### src/rtl/path_reader_pkg.sv
// Definitions shared by the path reader and its capture buffer.
package path_reader_pkg;

    localparam int COORD_W = 4;

    typedef enum logic [2:0] {
        IDLE   = 3'd0,
        POP    = 3'd1,
        WAIT   = 3'd2,
        STREAM = 3'd3,
        DONE   = 3'd4
    } state_e;

endpackage

### src/rtl/path_buf.sv
// Capture buffer for popped coordinates: synchronous write, asynchronous read, no reset on storage.
module path_buf
    import path_reader_pkg::*;
#(
    parameter int W     = COORD_W,
    parameter int DEPTH = 64,
    parameter int AW    = 6
) (
    input  logic            clk,
    input  logic            we,
    input  logic [AW-1:0]   waddr,
    input  logic [2*W-1:0]  wdata,
    input  logic [AW-1:0]   raddr,
    output logic [2*W-1:0]  rdata
);

    logic [2*W-1:0] mem_q [DEPTH];

    always_ff @(posedge clk) begin
        if (we) begin
            mem_q[waddr] <= wdata;
        end
    end

    assign rdata = mem_q[raddr];

endmodule

### src/rtl/path_reader.sv
// Drains the coordinate stack into a capture buffer, then replays the captured
// path oldest-first on a valid/ready stream.
module path_reader
    import path_reader_pkg::*;
#(
    parameter int W     = COORD_W,
    parameter int DEPTH = 64,
    parameter int AW    = 6
) (
    input  logic          clk,
    input  logic          rst,
    input  logic          start,
    output logic          stkPop,
    input  logic [W-1:0]  stkX,
    input  logic [W-1:0]  stkY,
    input  logic          stkEmpty,
    output logic          outValid,
    input  logic          outReady,
    output logic [W-1:0]  outX,
    output logic [W-1:0]  outY,
    output logic [AW:0]   count,
    output logic          busy,
    output logic          done,
    output logic          overflow
);

    localparam logic [AW-1:0] IDX_ONE  = AW'(1);
    localparam logic [AW-1:0] IDX_LAST = AW'(DEPTH - 1);
    localparam logic [AW:0]   CNT_ONE  = (AW + 1)'(1);
    localparam logic [AW:0]   CNT_FULL = (AW + 1)'(DEPTH - 1);

    state_e          state_q, state_d;
    logic [AW:0]     count_q, count_d;
    logic [AW-1:0]   rdIdx_q, rdIdx_d;
    logic            overflow_q, overflow_d;
    logic [2*W-1:0]  out_q, out_d;
    logic            stkPop_q, stkPop_d;
    logic            outValid_q, outValid_d;
    logic            done_q, done_d;
    logic            busy_q, busy_d;

    logic            bufWe;
    logic [AW-1:0]   bufWaddr;
    logic [AW-1:0]   bufRaddr;
    logic [2*W-1:0]  bufWdata;
    logic [2*W-1:0]  bufRdata;

    path_buf #(
        .W     (W),
        .DEPTH (DEPTH),
        .AW    (AW)
    ) u_buf (
        .clk   (clk),
        .we    (bufWe),
        .waddr (bufWaddr),
        .wdata (bufWdata),
        .raddr (bufRaddr),
        .rdata (bufRdata)
    );

    // Replay runs backwards through the buffer: the last entry popped is the
    // oldest push, so it is presented first.
    always_comb begin
        state_d    = state_q;
        count_d    = count_q;
        rdIdx_d    = rdIdx_q;
        overflow_d = overflow_q;
        out_d      = out_q;
        bufWe      = 1'b0;
        bufWaddr   = count_q[AW-1:0];
        bufWdata   = {stkX, stkY};
        bufRaddr   = rdIdx_q - IDX_ONE;

        unique case (state_q)
            IDLE: begin
                if (start) begin
                    count_d    = '0;
                    overflow_d = 1'b0;
                    state_d    = POP;
                end
            end
            POP: begin
                state_d = WAIT;
            end
            WAIT: begin
                if (stkEmpty) begin
                    if (count_q == '0) begin
                        state_d = DONE;
                    end else begin
                        bufRaddr = count_q[AW-1:0] - IDX_ONE;
                        rdIdx_d  = count_q[AW-1:0] - IDX_ONE;
                        out_d    = bufRdata;
                        state_d  = STREAM;
                    end
                end else begin
                    bufWe   = 1'b1;
                    count_d = count_q + CNT_ONE;
                    if (count_q == CNT_FULL) begin
                        // The final entry is still being written, so present it straight from the stack.
                        overflow_d = 1'b1;
                        rdIdx_d    = IDX_LAST;
                        out_d      = {stkX, stkY};
                        state_d    = STREAM;
                    end else begin
                        state_d = POP;
                    end
                end
            end
            STREAM: begin
                if (outValid_q && outReady) begin
                    if (rdIdx_q == '0) begin
                        state_d = DONE;
                    end else begin
                        rdIdx_d = rdIdx_q - IDX_ONE;
                        out_d   = bufRdata;
                    end
                end
            end
            DONE: begin
                state_d = IDLE;
            end
            default: begin
                state_d = IDLE;
            end
        endcase

        stkPop_d   = (state_d == POP);
        outValid_d = (state_d == STREAM);
        done_d     = (state_d == DONE);
        busy_d     = (state_d != IDLE);
    end

    always_ff @(posedge clk or negedge rst) begin
        if (!rst) begin
            state_q    <= IDLE;
            count_q    <= '0;
            rdIdx_q    <= '0;
            overflow_q <= 1'b0;
            out_q      <= '0;
            stkPop_q   <= 1'b0;
            outValid_q <= 1'b0;
            done_q     <= 1'b0;
            busy_q     <= 1'b0;
        end else begin
            state_q    <= state_d;
            count_q    <= count_d;
            rdIdx_q    <= rdIdx_d;
            overflow_q <= overflow_d;
            out_q      <= out_d;
            stkPop_q   <= stkPop_d;
            outValid_q <= outValid_d;
            done_q     <= done_d;
            busy_q     <= busy_d;
        end
    end

    assign stkPop   = stkPop_q;
    assign outValid = outValid_q;
    assign outX     = out_q[2*W-1:W];
    assign outY     = out_q[W-1:0];
    assign count    = count_q;
    assign busy     = busy_q;
    assign done     = done_q;
    assign overflow = overflow_q;

endmodule

### config.mk
export PLATFORM = asap7
export DESIGN_NAME = path_reader
export DESIGN_NICKNAME = d
export VERILOG_FILES = /design/src/rtl/path_reader_pkg.sv /design/src/rtl/path_buf.sv /design/src/rtl/path_reader.sv
export SDC_FILE = /design/constraint.sdc
export NUM_CORES = 1
export LEC_CHECK = 0
export ABC_AREA = 1
export BUFFER_PORTS_ARGS = -buffer_cell BUFx2_ASAP7_75t_R
export CORE_ASPECT_RATIO = 1.75
export CORE_UTILIZATION = 59
export CORNER = BC
export CTS_BUF_LIST = BUFx4_ASAP7_75t_R BUFx8_ASAP7_75t_R
export CTS_CLUSTER_DIAMETER = 5
export DETAILED_ROUTE_END_ITERATION = 7
export GPL_TIMING_DRIVEN = 0
export PLACE_DENSITY = 0.81
export SLEW_MARGIN = 25
export SYNTH_ARGS = -nofsm -noshare
export SYNTH_HDL_FRONTEND = slang
export SYNTH_HIERARCHICAL = 1
export SYNTH_MINIMUM_KEEP_SIZE = 0
export SYNTH_SLANG_ARGS = --single-unit
### constraint.sdc
# times in ps, capacitances in fF
create_clock -name clk -period 352 [get_ports clk]
set_clock_uncertainty 15 [all_clocks]
set_input_delay 70.4 -clock clk [delete_from_list [all_inputs] [get_ports clk]]
set_output_delay 70.4 -clock clk [all_outputs]
set_load 3 [all_outputs]
# --- Word level (Yosys, flattened, before mapping) ---
# Memory sizes are Yosys's and may differ from the RTL's.
# Index checks and enable logic that the tools add are counted.
# Widths: inputs -> output; s select.
op_classes:
  addsub: 3
  n_eq_ne: 14
  n_mux: 33
  reduce_logical: 10
ops:
  columns: ["operator", "n"]
  rows:
  - ["$mux 6", 8]
  - ["$mux 8", 5]
  - ["$pmux 8 s2", 1]
  - ["$mux 3", 5]
  - ["$mux 7", 2]
  - ["$pmux 7 s2", 1]
  - ["$pmux 3 s4", 1]
  - ["$pmux 6 s2", 1]
  - ["$sub 6x1->6 const B", 2]
  - ["$ne 2x2->1 const B", 5]
  - ["$eq 3x2->1 const B", 3]
  - ["$add 7x1->7 const B", 1]
  - ["$eq 7x6->1 const B", 1]
  - ["$logic_not 7->1", 1]
  - ["$mux 1", 7]
  - ["$eq 3x1->1 const B", 2]
  - ["$logic_not 6->1", 1]
  - ["$ne 3x3->1 const B", 2]
  - ["$reduce_and 5->1", 1]
  - ["$reduce_and 4->1", 1]
  - ["$reduce_bool 2->1", 2]
  - ["$eq 3x3->1 const B", 1]
  - ["$logic_not 3->1", 1]
  - ["$reduce_and 3->1", 1]
  - ["other kinds (4)", 4]
totals:
  register_bits: 29
  mem_bits_rw: 512
  inputBits: 13
  output_inout_bits: 20
  wordCells: 70
  n_memories: 1
memory_table:
  columns: ["name", "words", "word_bits", "read_ports", "rd_clocked_by_memory_dff", "write_ports", "line_no", "text"]
  rows:
  - ["u_buf.mem_q", 64, 8, 1, 0, 1, "path_buf.sv:17", "logic [2*W-1:0] mem_q [DEPTH];"]

# --- Longest topological paths before layout ---
# Gate-level depths: netlist of run 1.
# An unclocked memory read counts as a cell.
logic_depth:
  word_depth: 8
  ltp_mapped: 21
  ltp_nobuf: 19

# --- Modules after synthesis ---
# Netlist of run 1, hierarchy kept.
modules_own_cells:
  columns: ["module", "n_inst", "cells_per_inst", "area_each_um2", "seq_area_each_um2"]
  rows:
  - ["path_buf", 1, 2890, 382.638, 149.299]
  - ["path_reader", 1, 243, 31.843, 10.614]

# --- Least setup slack after synthesis of run 1 ---
# No wires, ideal clock.
synth_path:
  path_kind: "reg2reg"
  from: "register state_q[0]"
  to: "register out_q[3]"
  setup_time_ps: 15.0
  t_arrival_ps: 348.0
  path_slack_ps: -25.9
  path_stages_with_launch: 21
  n_path_buf: 3
  synth_period_minus_slack_ps: 377.9
  path_cell_list: "DFFASRHQNx1 INVx1 NOR2x1 NAND2x1 AO21x1 BUFx2 AO21x1 INVx2 BUFx6f BUFx3 OAI21x1 OAI21x1 NOR2x1 OAI21x1 AOI21x1 OAI21x1 NAND2x1 OA21x2 AO21x1 NAND2x2 NAND2x2"
synth_between:
  elab_chain_cells: 6
  elab_cells_between_ends: 15
  cone_classes: "6 x eq/ne; 6 x mux; 2 x reduce/logical; 1 x memory"
synth_lines:
  columns: ["element", "line_no", "text"]
  rows:
  - ["from (decl)", "path_reader.sv:32", "state_e state_q, state_d;"]
  - ["from (signal assigned)", "path_reader.sv:145", "state_q <= state_d;"]
  - ["$eq 3x2->1 (*)", "path_reader.sv:74", "unique case (state_q)"]
  - ["$mux 6 (*)", "path_reader.sv:74", null]
  - ["via bufRaddr[0]", "path_reader.sv:44", "logic [AW-1:0] bufRaddr;"]
  - ["$mem_v2 64x8 (*)", null, null]
  - ["via bufRdata[3]", "path_reader.sv:46", "logic [2*W-1:0] bufRdata;"]
  - ["$mux 8 (on tied branches)", "path_reader.sv:111, path_reader.sv:87", null]
  - ["$mux 8 (on tied branches)", "path_reader.sv:110, path_reader.sv:86", null]
  - ["$pmux 8 s2 (*)", "path_reader.sv:74", null]
  - ["to (signal assigned)", "path_reader.sv:149", "out_q <= out_d;"]
  - ["to (decl)", "path_reader.sv:36", "logic [2*W-1:0] out_q, out_d;"]
# Mark *: on every way through the listed nets, which the timed path passes. The rest lies on a longest branch. The select of a mux whose other input is x is not followed.
# A chain may end at the register's enable or synchronous reset.

# --- Worst setup path in the final report of run 1 ---
layout_path:
  from: "register state_q[1]"
  to: "register out_q[3]"
# The elaborated chain is that of the path after synthesis.

==> results of run 1 <==
==> critical path, stage by stage, from the launching register on <==
cell	delay, ps
DFFASRHQNx1	45
INVx1	9
NAND2x1	14
NOR2x2	13
NAND2x2	13
AO21x1	13
BUFx3	17
AO21x2	27
INVx3	15
BUFx6f	19
BUFx6f	17
OAI21x1	16
OAI21x1	10
NOR2x1	12
OAI21x1	10
AOI21x1	16
OAI21x1	14
NAND2x1	17
OA21x2	18
AO21x1	16
NAND2x2	9
NAND2x2	7
==> metal layers <==
layer / track usage / routed length, um / vias up
M1: - / - / 10600
M2: 0.320 / 3370 / 16500
M3: 0.402 / 6570 / 2230
M4: 0.0442 / 1310 / 419
M5: 0.0776 / 820 / 12
M6: 0.0000772 / 10 / 8
M7: 0.00323 / 27 / -
==> placed cells by master, fill, tap and decap left out, types with 22 or more instances in the layout <==
cell type and n:
OA21x2 406, DFFHQNx1 512, BUFx6f 43, BUFx3 119
TIEHIx1 28, BUFx8 73, BUFx12f 26, OAI21x1 358
NOR2x1 508, DFFASRHQNx1 28, NAND2x2 40, INVx1 168
AOI21x1 58, BUFx2 104, AOI211x1 116, AO21x1 130
AND3x1 22, BUFx4f 33, NAND2x1 491
==> registers in the layout, indices dropped and copies added, names as in the netlist <==
name         flops
u_buf/mem_q    512
out_q            8
count            7
rdIdx_q          6
state_q          2
busy             1
done             1
outValid         1
overflow         1
stkPop           1
==> logic make-up (layout without fill, tap and decap cells) <==
kind of cell    Yosys count  in the layout  share of synthesized area
simple gates           1092           1092                      0.238
compound gates         1074           1074                      0.295
flops                   540            540                      0.386
buf+inv                 420            610                     0.0784
xor+xnor                  6              6                    0.00232
other cells               1             28                   0.000106
==> power by group through the flow <==
stage / sequential [mW] / combinational (mW) / clock, mW
floorplan: 3.27 / 7.43 / 0
global placement: 3.30 / 9.02 / 0
detailed placement: 3.30 / 9.09 / 0
CTS: 3.21 / 9.53 / 1.89
global route: 3.22 / 9.99 / 1.96
finish: 3.21 / 9.84 / 1.90
==> Yosys cell counts, types with 2 or more instances <==
library cell	count
NOR2x1	521
DFFHQNx1	512
NAND2x1	493
OA21x2	406
OAI21x1	358
INVx1	172
AO21x1	132
AOI211x1	116
BUFx2	91
BUFx3	67
AOI21x1	58
BUFx4f	46
NAND2x2	38
DFFASRHQNx1	28
AND3x1	23
BUFx6f	23
BUFx12f	11
XOR2x2	5
AND2x2	4
INVx2	4
NAND3x1	4
NOR2x2	4
BUFx5	3
NOR3x1	3
OA22x2	3
INVx4	2
==> repair_timing <==
action	CTS	global route
gates resized for setup	73	5
hold endpoints to repair	28	0
endpoints found under the setup margin	8	8
hold buffers	1	0
cloned	6	1
setup buffers	38	9
pin swaps	32	19
==> worst max-delay path by stage <==
stage / startpoint / end / cells past startpoint
floorplan: state_q[1]$_DFF_PN0_ / out_q[6]$_DFFE_PN0P_ / 21
global placement: state_q[1]$_DFF_PN0_ / out_q[1]$_DFFE_PN0P_ / 19
detailed placement: state_q[1]$_DFF_PN0_ / out_q[7]$_DFFE_PN0P_ / 19
CTS: state_q[1]$_DFF_PN0_ / out_q[2]$_DFFE_PN0P_ / 21
global route: state_q[1]$_DFF_PN0_ / out_q[1]$_DFFE_PN0P_ / 21
finish: state_q[1]$_DFF_PN0_ / out_q[3]$_DFFE_PN0P_ / 21
==> through the flow <==
stage	hold WS, ps	instance area, sq um	cells
2_1_floorplan	23.4	416	3160
3_3_place_gp	25.0	426	3450
3_5_place_dp	26.7	426	3450
4_1_cts	4.57	449	3598
5_1_grt	5.43	450	3608
6_report	8.93	450	3608
==> area by class of cell <==
cell class                      instances  area, sq um  area share
Buffer                                242         27.1      0.0602
Multi-Input combinational cell       2172          223       0.495
Timing Repair Buffer                   87         8.25      0.0183
Clock inverter                         17         1.17     0.00259
Tap cell                              258         7.52      0.0167
Sequential cell                       540          160       0.355
Tie cell                               28         1.22     0.00272
Inverter                              178         8.06      0.0179
Clock buffer                           86         14.1      0.0313
==> run_results.csv, run 1 <==
group,metric,value,unit
detailed_routing,wirelength,12100,um
setup_path,r2r_end,"out_q[3]$_DFFE_PN0P_",
logic_synthesis,synth_area_leaders,"DFFHQNx1, NOR2x1, NAND2x1, OAI21x1, OA21x2",
power_and_ir_drop,seq_power_share,0.215,
outcome,violations,"setup timing",
placed_design,port_buffers,32,
floorplan,die_w,22.0,um
setup_path,critPathLaunchType,"register",
setup_path,r2r-start,"state_q[1]$_DFF_PN0_",
detailed_routing,vias_per_cell,8.23,
outcome,outcome,"finished with violations",
logic_synthesis,yosys.area.top_type_share,0.360,
power_and_ir_drop,ir_drop,15200,uV
timing,worstMarginPinSlew,92.6,ps
floorplan,core_area,696,sq um
logic_synthesis,synth.distinct_cells,32,
power_and_ir_drop,pwr-share-comb,0.658,
power_and_ir_drop,switchingPower,7.44,mW
timing,max_slew_margin,0.711,
detailed_routing,drt_iter0_markers,590,
clock_network,htreeDepth,2,
detailed_routing,detail-route-antenna-nets,0,
final_layout,area_growth,8.67,%
detailed_routing,wl_per_cell,3.36,um
timing,hold_violations,0,
timing,rsz0062_at_grt,"true",
final_layout,antenna_cells,0,
timing,period_minus_slack,393,ps
global_route,grt_pass1_wl,17000,um
clock_network,cts_tree,"done",
setup_path,end_kind,"register",
power_and_ir_drop,power_frac_clock,0.127,
logic_synthesis,yosysWarnings,33,
floorplan,core.rowCount,129,
clock_network,cts_buffer_depth,3,
global_route,track_usage,0.175,
timing,setup_ws,-40.6,ps
detailed_routing,vias,29700,
timing,final_min_period_over_clock_period,1.12,
placed_design,dp_hpwl,8860,um
setup_path,rr_worst_depth,21,
timing,setup_viol,8,
logic_synthesis,ys.flop_type,"DFFHQNx1",
global_route,grt_pass1_vias,26900,
logic_synthesis,syn_area,414,sq um
logic_synthesis,synth_async_sr_flop_share,0.0519,
final_layout,drive_gt1_frac,0.275,
logic_synthesis,avgSynthCellArea,0.132,sq um
global_route,overflow,0,
detailed_routing,post-route-drc-count,0,
placed_design,place_ws,-78.4,ps
clock_network,cts.sinks,540,
timing,fmax,2550,MHz
min_path,min_path_type,"primary input to async pin",
power_and_ir_drop,swShare,0.498,
placed_design,gp_congestion,0.684,
logic_synthesis,synth_top_area_cell,"DFFHQNx1",
timing,drv_slew,0,
floorplan,start_util,0.596,
power_and_ir_drop,p_int,7.51,mW
setup_path,crit_fanout,10,
floorplan,ioPinCount,33,
floorplan,die_h,37.1,um
global_route,grt_max_degree,29,
job,maxCapViolCount,0,
detailed_routing,dr.pass1.iters,5,
clock_network,clock_latency,71,ps
logic_synthesis,ys_seq_area_frac,0.386,
setup_path,cp_data_arrival_time,435,ps
setup_path,worst-setup-path-type,"register to register",
final_layout,final_core_util,0.647,
power_and_ir_drop,p_per_area,33200,nW/um^2
clock_network,root_buffer,"BUFx8",
clock_network,path_clk_slew,13,ps
power_and_ir_drop,power.leakage,289,nW
timing,fin_tns_setup,-316,ps
setup_path,crit_required,394,ps
setup_path,r2r_slack,-41,ps
power_and_ir_drop,power,14.9,mW
clock_network,cts-buffers-inserted,57,
final_layout,nFillCells,3437,
final_layout,fin_nets,3319,
floorplan,dieArea,817,sq um
logic_synthesis,ys_ff_latch,540,
logic_synthesis,synth_cells,3133,
(Power assumes the default switching activity.)
==> run 2: changes to the inputs <==
Settings changed: RECOVER_POWER from default to 50.
==> run 2 against run 1 <==
  * The run still ends with setup timing unresolved
  * Global-route usage unchanged
  * Via count is 0.15% lower
  * Sequential power about the same
  * Core utilization decreased by 0.31 points
  * Critical path depth fell by 5
  * Combinational power hardly changed
  * Critical path type unchanged
  * Highest routed layer unchanged
==> run_results.csv, run 2 (synthesis results as in run 1) <==
group,metric,value,unit
setup_path,crit_fanout,10,
final_layout,layout.cells.most_common,"DFFHQNx1",
detailed_routing,detail-route-antenna-nets,0,
detailed_routing,vias,29600,
clock_network,clock_latency,72,ps
clock_network,root_buffer,"BUFx8",
final_layout,fin_area,448,sq um
timing,fin_tns_setup,-337,ps
clock_network,cts.sinks,540,
setup_path,path_cells,"BUFx2 -> INVx1 -> XOR2x2 -> AND3x1 -> AO21x1 -> BUFx2 -> INVx2 -> BUFx3 -> OAI21x1 -> AOI21x1 -> OAI21x1 -> NAND2x1 -> OA21x2 -> AO21x2 -> NAND2x2 -> NAND2x2",
detailed_routing,wirelength,12100,um
setup_path,rr_worst_depth,16,
timing,setup_viol,8,
power_and_ir_drop,swShare,0.498,
floorplan,dieArea,817,sq um
final_layout,fin_nets,3319,
detailed_routing,wl_per_cell,3.36,um
timing,fmax,2520,MHz
detailed_routing,drt_iter0_markers,594,
placed_design,gp_congestion,0.684,
floorplan,core_area,696,sq um
timing,period_minus_slack,397,ps
global_route,grt_max_degree,29,
floorplan,die_w,22.0,um
outcome,violations,"setup timing",
setup_path,cp_data_arrival_time,439,ps
timing,setup_ws,-44.7,ps
final_layout,layout_common_cells,"DFFHQNx1, NOR2x1, NAND2x1, OA21x2, OAI21x1",
final_layout,drive_gt1_frac,0.271,
placed_design,port_buffers,32,
setup_path,slowest_delay,47,ps
detailed_routing,wl_m4,1340,um
power_and_ir_drop,switchingPower,7.44,mW
timing,max_slew_margin,0.713,
final_layout,final_core_util,0.644,
setup_path,cp.buffers_inverters,5,
detailed_routing,post-route-drc-count,0,
setup_path,cp_top_family,"buffers and inverters",
final_layout,largest_register,"u_buf/mem_q",
final_layout,stdcell_count,3608,
timing,drv_slew,0,
clock_network,cts_buffer_depth,3,
power_and_ir_drop,p_per_area,33300,nW/um^2
detailed_routing,dr.pass1.iters,5,
floorplan,core.rowCount,129,
clock_network,path_clk_slew,13,ps
global_route,grt_pass1_vias,26900,
outcome,outcome,"finished with violations",
placed_design,placed_cell_area,426,sq um
job,maxCapViolCount,0,
setup_path,path_depth,16,
power_and_ir_drop,power.leakage,285,nW
power_and_ir_drop,ir_drop,15200,uV
timing,rsz0062_at_grt,"true",
placed_design,dp_hpwl,8860,um
final_layout,largest_reg_flops,512,
power_and_ir_drop,seq_power_share,0.215,
floorplan,ioPinCount,33,
detailed_routing,wl_m3,6570,um
clock_network,cts_tree,"done",
power_and_ir_drop,p_int,7.50,mW
floorplan,start_util,0.596,
global_route,track_usage,0.175,
setup_path,worst-setup-path-type,"register to register",
power_and_ir_drop,power,14.9,mW
power_and_ir_drop,pwr-share-comb,0.658,
global_route,overflow,0,
power_and_ir_drop,power_frac_clock,0.127,
setup_path,critPathLaunchType,"register",
clock_network,htreeDepth,2,
timing,hold_violations,0,
final_layout,area_growth,8.16,%
timing,final_min_period_over_clock_period,1.13,
final_layout,antenna_cells,0,
floorplan,die_h,37.1,um
clock_network,cts-buffers-inserted,57,
detailed_routing,drt-m2-wl,3360,um
setup_path,crit_required,394,ps
detailed_routing,vias_per_cell,8.22,
global_route,grt_pass1_wl,17000,um
setup_path,end_kind,"register",
min_path,min_path_type,"primary input to async pin",
placed_design,placedCellCount,3450,
setup_path,slowest_stage,"DFFASRHQNx1",
final_layout,nFillCells,3492,
timing,worstMarginPinSlew,92.0,ps
==> run 2: cell count changes in the layout (fill, tap and decap cells not counted) <==
cell and change:
BUFx2 +46, BUFx3 -26, BUFx4f -16, BUFx6f -4
INVx1 +1, INVx2 -1, NAND2x1 +13, NAND2x2 -13
==> run 2: path summary, 6_finish.rpt <==
kind | startpoint | to | slack [ps]
setup / recovery | count[3]$_DFFE_PN0P_ | out_q[4]$_DFFE_PN0P_ | -45
hold / removal | rst | busy$_DFF_PN0_ | 8
setup reg to reg | count[3]$_DFFE_PN0P_ | out_q[4]$_DFFE_PN0P_ | -45
hold reg to reg | overflow$_DFFE_PN0P_ | overflow$_DFFE_PN0P_ | 26
max in group asynchronous | rst | out_q[6]$_DFFE_PN0P_ | 292
min in group clk | stkX[2] | out_q[6]$_DFFE_PN0P_ | 26
==> run 2: layout make-up <==
type / count / area (sq um) / area share
Multi-Input combinational cell: 2172 / 222 / 0.496
Sequential cell: 540 / 160 / 0.357
Buffer: 242 / 25.9 / 0.0577
Clock buffer: 86 / 14.1 / 0.0315
Timing Repair Buffer: 87 / 8.16 / 0.0182
Inverter: 178 / 8.05 / 0.0180
Tap cell: 258 / 7.52 / 0.0168
Tie cell: 28 / 1.22 / 0.00273
Clock inverter: 17 / 1.17 / 0.00260
==> run 2: per-layer routing <==
metal,global-route usage,part of all wire
M2,0.320,0.28
M3,0.402,0.54
M4,0.0442,0.11
M5,0.0776,0.067
M6,0.0000772,0.00058
M7,0.00323,0.0021
==> run 2: worst reg2reg max path: cells and delay by family, from the launching register on <==
family | cells | stage delay (ps)
buf+inv | 5 | 125
compound gates | 6 | 114
simple gates | 4 | 49
flops | 1 | 47
xor+xnor | 1 | 32
==> run 2: timing repair <==
item	4_1_cts	5_1_grt
setup endpoints to repair	8	8
pin swaps	32	19
endpoints found under the hold margin	28	0
resized for setup	73	5
hold buffers	1	0
setup buffers	38	9
cloned	6	1
==> run 2: power by group through the flow <==
stage / combinational, mW / sequential [mW] / clock, mW
CTS: 9.53 / 3.21 / 1.89
global route: 9.97 / 3.22 / 1.96
finish: 9.83 / 3.21 / 1.90
global placement: 9.02 / 3.30 / 0
floorplan: 7.43 / 3.27 / 0
detailed placement: 9.09 / 3.30 / 0
==> run 2: through the flow <==
stage          worst slack [ps]  hold slack [ps]
2_1_floorplan             -15.8             23.4
3_3_place_gp              -74.8             25.0
3_5_place_dp              -78.4             26.7
4_1_cts                   -30.9             4.57
5_1_grt                   -45.3             5.43
6_report                  -44.7             7.87
